`config.mk`:
```
export PLATFORM = ihp-sg13g2
export DESIGN_NAME = instr_fetch_unit
export DESIGN_NICKNAME = d
export VERILOG_FILES = /design/src/rtl/instr_fetch_unit.sv
export SDC_FILE = /design/constraint.sdc
export NUM_CORES = 1
export LEC_CHECK = 0
export BUFFER_PORTS_ARGS = -buffer_cell sg13g2_buf_2
export CAP_MARGIN = 20
export CELL_PAD_IN_SITES_DETAIL_PLACEMENT = 0
export CELL_PAD_IN_SITES_GLOBAL_PLACEMENT = 2
export CORE_MARGIN = 25
export CORE_UTILIZATION = 31
export DETAILED_ROUTE_END_ITERATION = 7
export PLACE_DENSITY = 0.78
export SLEW_MARGIN = 15
export SYNTH_ARGS = -nofsm -noshare
export SYNTH_HDL_FRONTEND = slang
export SYNTH_SLANG_ARGS = --single-unit
export TNS_END_PERCENT = 20
```
`constraint.sdc`:
```
create_clock -name clk -period 2.95 [get_ports clk]
set_input_delay 0.4425 -clock clk [delete_from_list [all_inputs] [get_ports clk]]
set_output_delay 0.4425 -clock clk [all_outputs]
set_load 0.02 [all_outputs]
```
`src/rtl/instr_fetch_unit.sv`:
```
// instr_fetch_unit: PC register, instruction-memory req/ack fetch and next-PC selection.
// The fetcher runs a small FSM: IDLE -> FETCH -> EXEC -> FETCH ...
// Optional feature macro: PC_ALIGN_CHECK_EN. When it is defined, a misaligned next PC
// sends the unit to a FAULT state with a sticky pc_fault flag. When it is undefined,
// the low two bits of next PC are cleared instead.
module instr_fetch_unit #(
  parameter int                ADDR_W   = 18,
  parameter logic [ADDR_W-1:0] RESET_PC = '0
) (
  input  logic              clk,
  input  logic              rst,
  output logic              im_req,
  output logic [ADDR_W-1:0] im_addr,
  input  logic              im_ack,
  input  logic [31:0]       im_rdata,
  input  logic              stall,
  input  logic              ctl_jump,
  input  logic              ctl_jr,
  input  logic              ctl_branch,
  input  logic              br_cond,
  input  logic [ADDR_W-1:0] jr_target,
  output logic [31:0]       instr,
  output logic [5:0]        opcode,
  output logic [5:0]        funct,
  output logic              instr_valid,
  output logic [ADDR_W-1:0] pc_out,
  output logic [ADDR_W-1:0] link_pc,
  output logic              pc_fault
);

  typedef enum logic [1:0] {
    S_IDLE  = 2'd0,
    S_FETCH = 2'd1,
    S_EXEC  = 2'd2
`ifdef PC_ALIGN_CHECK_EN
    ,
    S_FAULT = 2'd3
`endif
  } state_t;

  state_t              state_q, state_d;
  logic [ADDR_W-1:0]   pc_q, pc_d;
  logic [31:0]         instr_q, instr_d;

  logic [ADDR_W-1:0]        pc4;
  logic [ADDR_W-1:0]        jmp_tgt;
  logic signed [ADDR_W-1:0] br_off;
  logic [ADDR_W-1:0]        br_tgt;
  logic [ADDR_W-1:0]        next_raw;

  // Clears the byte-offset bits so the PC always points at a word.
  function automatic logic [ADDR_W-1:0] word_align(input logic [ADDR_W-1:0] a);
    return a & ~ADDR_W'(3);
  endfunction

  // Candidate targets: sequential, jump (region-relative), branch (PC-relative) and jr.
  always_comb begin
    pc4 = pc_q + ADDR_W'(4);

    // Jump: low bits come from the 26-bit index, bits above 27 keep the pc4 region.
    jmp_tgt = '0;
    for (int i = 2; i < ADDR_W; i++) begin
      if (i < 28) jmp_tgt[i] = instr_q[i-2];
      else        jmp_tgt[i] = pc4[i];
    end

    // Branch: sign-extended 16-bit word offset scaled to bytes.
    br_off = '0;
    for (int i = 2; i < ADDR_W; i++) begin
      if (i < 18) br_off[i] = instr_q[i-2];
      else        br_off[i] = instr_q[15];
    end
    br_tgt = pc4 + $unsigned(br_off);

    // Priority: jr, then jump, then taken branch, then fall-through.
    if (ctl_jr)                      next_raw = jr_target;
    else if (ctl_jump)               next_raw = jmp_tgt;
    else if (ctl_branch && br_cond)  next_raw = br_tgt;
    else                             next_raw = pc4;
  end

`ifdef PC_ALIGN_CHECK_EN
  logic pc_fault_q, pc_fault_d;
`endif

  // Next-state, PC and instruction-register update.
  always_comb begin
    state_d = state_q;
    pc_d    = pc_q;
    instr_d = instr_q;
`ifdef PC_ALIGN_CHECK_EN
    pc_fault_d = pc_fault_q;
`endif
    case (state_q)
      S_IDLE: begin
        state_d = S_FETCH;
      end
      S_FETCH: begin
        if (im_ack) begin
          instr_d = im_rdata;
          state_d = S_EXEC;
        end
      end
      S_EXEC: begin
        if (!stall) begin
`ifdef PC_ALIGN_CHECK_EN
          if (next_raw[1:0] != 2'b00) begin
            pc_fault_d = 1'b1;
            state_d    = S_FAULT;
          end else begin
            pc_d    = next_raw;
            state_d = S_FETCH;
          end
`else
          pc_d    = word_align(next_raw);
          state_d = S_FETCH;
`endif
        end
      end
`ifdef PC_ALIGN_CHECK_EN
      S_FAULT: begin
        state_d = S_FAULT;
      end
`endif
      default: begin
        state_d = S_IDLE;
      end
    endcase
  end

  // State, PC and instruction registers with asynchronous reset.
  always_ff @(posedge clk or posedge rst) begin
    if (rst) begin
      state_q <= S_IDLE;
      pc_q    <= RESET_PC;
      instr_q <= '0;
    end else begin
      state_q <= state_d;
      pc_q    <= pc_d;
      instr_q <= instr_d;
    end
  end

`ifdef PC_ALIGN_CHECK_EN
  // Sticky misalignment flag, cleared only by reset.
  always_ff @(posedge clk or posedge rst) begin
    if (rst) pc_fault_q <= 1'b0;
    else     pc_fault_q <= pc_fault_d;
  end
  assign pc_fault = pc_fault_q;
`else
  assign pc_fault = 1'b0;
`endif

  // Outputs decode directly from the registered state so reset drops im_req at once.
  always_comb begin
    im_req      = (state_q == S_FETCH);
    instr_valid = (state_q == S_EXEC);
    im_addr     = pc_q;
    pc_out      = pc_q;
    link_pc     = pc4;
    instr       = instr_q;
    opcode      = instr_q[31:26];
    funct       = instr_q[5:0];
  end

endmodule
```
==> results of run 1 <==
layer usage:
metal	wire length, microns	GRT usage (%)	vias up
Metal5	0	0	-
Metal4	298	0.127	0
Metal3	9480	10.6	48
Metal2	9900	14.8	1782
Metal1	-	-	2064
how the worst min path moves through the flow:
stage | slack [ps] | to
CTS | 290 | state_q[0]
global route | 310 | state_q[0]
finish | 290 | state_q[0]
global placement | 260 | state_q[0]
detailed placement | 280 | state_q[0]
floorplan | 250 | state_q[0]
kinds of logic after synthesis:
family	Yosys count
flops	50
other cells	1
compound gates	136
xor+xnor	16
mux	54
simple gates	156
buf+inv	107
registers in the layout (all words and copies together) (netlist names):
register  count
instr        32
state_q       2
im_addr      16
cell usage after synthesis, drive strengths merged (10+ instances only):
cell and n:
o21ai 59, xnor2 10, a21oi 41, mux2 53, nand2 40, inv 32, buf 75, dfrbpq 50
nor2 47, nand3 12, a22oi 21
final cells by class:
type	instances	area [sq um]
multi-input combinational	362	3940
tie	7	50.8
fill	1548	14500
clock inverter	6	32.7
inverter	32	174
sequential	50	2450
timing repair buffer	194	1680
clock buffer	9	212
worst max-delay path: stages, from the launching register on:
cell	delay (ps)
dfrbpq_1	240
buf_1	160
nor4_1	70
or4_1	240
o21ai_1	180
nand4_1	140
buf_1	150
a22oi_1	220
a221oi_1	150
nand3b_1	250
a21oi_1	140
nor2_1	90
mux4_1	180
nand3b_1	120
mux2_1	130
power by group:
group	switching [mW]	internal [mW]
sequential	0.276	1.38
combinational	1.51	1.16
clock	0.188	0.231
metrics by stage:
| step | setup slack [ps] | cells | hold slack, ps | area [sq um] | util [%] |
|---|---|---|---|---|---|
| 4_1_cts | 407 | 660 | 288 | 8530 | 37.1 |
| 6_report | 371 | 660 | 287 | 8530 | 37.1 |
| 5_1_grt | 176 | 660 | 308 | 8530 | 37.1 |
| 3_3_place_gp | 479 | 645 | 265 | 8290 | 36.0 |
| 2_1_floorplan | 602 | 526 | 254 | 7280 | - |
| 3_5_place_dp | 426 | 645 | 279 | 8290 | 36.0 |
==> key figures, run 1 <==
Outcome
  – Status: complete, no violations

Yosys
  – Post-synthesis compound-gate area fraction: about a fifth
  – Synth Flop Type: dfrbpq_1
  – Area share of and/or/nand/nor cells after synthesis: 18.5%
  – Synth unique cells: 38
  – Post-synthesis xor/xnor area fraction: 3.21%
  – Cell count after synthesis: 520
  – Post-synth top area share: 33.8%
  – Register area share after synthesis: 33.8%
  – YS warnings: 1
  – Mapped cell area: 7240 sq um
  – Post-synthesis register bit count: 50
  – Post-synth top area cell: dfrbpq_1
  – Post-synthesis mux area share: 13.8%
  – Largest family of logic cells by synthesized area: compound AO/OA/AOI/OAI gates
  – Synth area leaders: dfrbpq_1 34%, mux2_1 13%, o21ai_1 7.4%
  – Syn_area_per_cell: 13.9 sq um

CTS
  – Clock root cell: buf_8
  – Clock Latency Late Sink: between 150 and 200 ps
  – Post-CTS setup buffers: 0
  – Post-cts repair resize count: 0
  – Post-CTS Hold Buffers: 0
  – Worst-path clk slew: 30 ps
  – CTS tree: built
  – Clk sink count: 50
  – Total CTS buffers: 9
  – Maximum clock insertion buffer count: 2
  – H-tree lvl count: 3

Setup path
  – Critical Path End: im_addr[14]
  – Critical R2R Launch: im_addr[4]
  – Worst EP required: 3020 ps
  – Crit Path Class: flop to flop
  – Critical path origin: im_addr[4]
  – Worst r2r path cells: 14
  – FF-to-FF setup slack: 370 ps
  – Critical Path End Type: flop
  – CP max FO: 7
  – Worst setup SP type: flop
  – Critical R2R Capture: im_addr[14]
  – Crit path arrival time: 2640 ps

Routing
  – Routed wire length: 19700 microns
  – Vias: 3894
  – TritonRoute pass-1 iters: 4
  – Initial DRC count: 204
  – Antenna viol nets, final: 0
  – Remaining DRCs: 0
  – Routed len/inst: 29.8 microns
  – Vias per cell: 5.90

Timing
  – Final Hold Viols: 0
  – Worst slew margin: between 80% and 90%
  – Tmin final: 2580 ps
  – Setup TNS Final: 0 ps
  – Worst slew pin tran: 330 ps
  – Max-fanout violation count: 0
  – Final Setup Violations: 0
  – Max-slew violations: 0
  – Period utilization: 87.4%
  – RSZ-0062 raised after global routing: no
  – Setup Skew: 7.05 ps
  – F_max: 0.388 GHz

Layout
  – Share of layout cells above drive strength 1: 25.3%
  – Commonest non-fill, non-tap cell in the layout: buf_2
  – ANT cells: 0
  – Layout area overhead: 17.9%
  – Layout net count: approximately 710
  – Most frequent cells in the layout: 149 x buf_2, 59 x o21ai_1, 52 x mux2_1

Power
  – Peak VDD IR: 0.00549 V
  – Leakage power: 938 nW
  – Total Power: 4.74 mW
  – Power per standard cell area: between 500 and 600 nW/um^2

Global route
  – First-pass GRT wire length: 29100 microns
  – Vias in the first global route: 3949
  – Largest net degree at the start of global routing: 9
  – Initial antenna violation count: 0
  – GRT overflow: 0
  – Total GRT Usage: approximately 6.3%

Floorplanning
  – Initial Util: 31.5%
  – Die height: a little over 200 microns
  – Row Count: 40
  – Core Area: between 20000 and 25000 sq um
  – Ports: 159
  – Die W: 203 microns
  – Die Area: 41100 sq um
  – Tap cell count: 0

Job
  – Max Cap Viol: 0

Place
  – IO Port Bufs: about 150
  – Final GP Congestion: 0.578
  – Detailed Place HPWL: 16400 microns

Hold path
  – Worst hold start: state_q[0]
  – Worst min path class: flop to flop
  – Worst hold path depth: 1
(Power assumes the default switching activity.)
==> run 2, diff against run 1 <==
Settings changed: CORE_UTILIZATION 31 to 34, PLACE_DENSITY 0.78 to 0.85.
Clock period 2.95 ns to 3 ns, I/O delays scaled along.
==> run 2 against run 1 <==
Sequential power is essentially flat. Clock-buffer cell count is the same. Via count grew 0.28%. Power shrank 1.9%. Hold slack lost 1.1 ps. Global-route usage grew 0.52 points. First-iteration DRC count grew 9.3%. Register-to-register slack gained 130 ps. Combinational power shrank 2%.
==> key figures, run 2 (same netlist as run 1, synthesis figures left out) <==
Timing
  – Setup TNS Final: 0 ps
  – Worst slew margin: just under 90%
  – Setup Skew: between 4 and 5 ps
  – F_max: 0.400 GHz
  – Final Hold Slack: 286 ps
  – Final Hold Viols: 0
  – Worst slew pin tran: between 300 and 400 ps
  – Tmin final: 2500 ps
  – RSZ-0062 raised after global routing: no
  – Final worst slack: 503 ps
  – Max-fanout violation count: 0
  – Final Setup Violations: 0
  – Period utilization: 83.2%
  – Max-slew violations: 0

Floorplanning
  – Initial Util: 34.7%
  – Die W: 196 microns
  – Ports: 159
  – Core Area: 20900 sq um
  – Die height: 196 microns
  – Die Area: 38400 sq um
  – Tap cell count: 0
  – Row Count: 38

Setup path
  – Max stage delay on crit path: about 250 ps
  – Crit-path cells: buf_1 -> nor4_1 -> or4_1 -> o21ai_1 -> nand4_1 -> buf_1 -> a22oi_1 -> a21oi_2 -> a21oi_2 -> o21ai_1 -> a21oi_2 -> mux2_1 -> or3_1 -> a22oi_1
  – CP max FO: 7
  – Worst setup SP type: flop
  – Slowest CP cell: dfrbpq_1
  – Most frequent CP cell: a21oi_2
  – Worst EP required: 3050 ps
  – Crit path arrival time: 2550 ps
  – Critical Path End Type: flop
  – Crit Path Class: flop to flop

CTS
  – Maximum clock insertion buffer count: 2
  – Post-CTS Hold Buffers: 0
  – Total CTS buffers: 9
  – CTS tree: built
  – Worst-path clk slew: 30 ps
  – Clk sink count: 50
  – Clock root cell: buf_8
  – Post-cts repair resize count: 0
  – Clock Latency Late Sink: between 150 and 200 ps
  – Post-CTS setup buffers: 0
  – H-tree lvl count: 3

Layout
  – Share of layout cells above drive strength 1: 25.3%
  – Non-filler cells, final: 661
  – ANT cells: 0
  – Layout net count: 715
  – Most frequent cells in the layout: 149 x buf_2, 59 x o21ai_1, 52 x mux2_1
  – Max FFs per register: 32
  – Commonest non-fill, non-tap cell in the layout: buf_2
  – Fin area: 8540 sq um
  – Multi-input gate area: 3940 sq um
  – Layout area overhead: 18.0%
  – Fill cells: 1353
  – Fin util: 40.9%
  – Sequential cell area: 2450 sq um

Global route
  – Total GRT Usage: 6.78%
  – Vias in the first global route: roughly 4000
  – Largest net degree at the start of global routing: 9
  – Initial antenna violation count: 0
  – First-pass GRT wire length: 29800 microns
  – GRT overflow: 0

Power
  – Total Power: roughly 4.7 mW
  – Power per standard cell area: 545 nW/um^2
  – Peak VDD IR: roughly 0.0050 V
  – Leakage power: around 810 nW

Routing
  – TritonRoute pass-1 iters: 4
  – Routed wire length: 19600 microns
  – Remaining DRCs: 0
  – Antenna viol nets, final: 0
  – Vias: 3905
  – Vias per cell: between 5 and 6
  – Initial DRC count: ~220
  – Routed len/inst: 29.6 microns

Hold path
  – Worst min path class: flop to flop

Outcome
  – Status: complete, no violations

Job
  – Max Cap Viol: 0

Place
  – Final GP Congestion: 0.569
  – Dpl ws: 535 ps
  – Detailed Place HPWL: 16200 microns
  – DP Area: around 8300 sq um
  – IO Port Bufs: roughly 150
  – Cell count after placement: 646
[run 2: changes by cell type in the layout (fill, tap and decap cells not counted), sizes merged]
cell	delta
buf	+1
[run 2: worst max-delay path: cells and delay by family, from the launching register on]
kind                   cells  cell delay (ps)
flip-flops                 1              250
AND/OR/NAND/NOR            4              590
AO/OA/AOI/OAI              7             1040
buffers and inverters      2              310
multiplexers               1              180
[run 2: final cells by class]
class / count / area share, %
timing repair buffer: 195 / 19.7
tie: 7 / 0.595
sequential: 50 / 28.7
clock buffer: 9 / 2.49
multi-input combinational: 362 / 46.1
inverter: 32 / 2.04
clock inverter: 6 / 0.382
[run 2: final timing paths]
| path | from | endpoint | slack, ps | cells after the start |
|---|---|---|---|---|
| setup / recovery | im_addr[4] | im_addr[16] | 500 | 14 |
| hold / removal | state_q[0] | state_q[0] | 290 | 1 |
| min in group asynchronous | rst | im_addr[17] | 610 | 2 |
| hold reg to reg | state_q[0] | state_q[0] | 290 | 1 |
| max in group asynchronous | rst | im_addr[7] | 1770 | 4 |
| setup reg to reg | im_addr[4] | im_addr[16] | 500 | 14 |
[run 2: power breakdown]
part           internal [mW]  total, mW  switching (mW)
sequential              1.35       1.62           0.268
combinational           1.14       2.62            1.48
clock                  0.227      0.416           0.188
total                   2.72       4.65            1.93
[run 2: per-layer routing]
layer / wire length [microns] / vias up / track usage [%]
Metal3: 9500 / 73 / 11.6
Metal5: 0 / - / 0
Metal2: 9740 / 1758 / 15.9
Metal4: 345 / 0 / 0
Metal1: - / 2074 / -
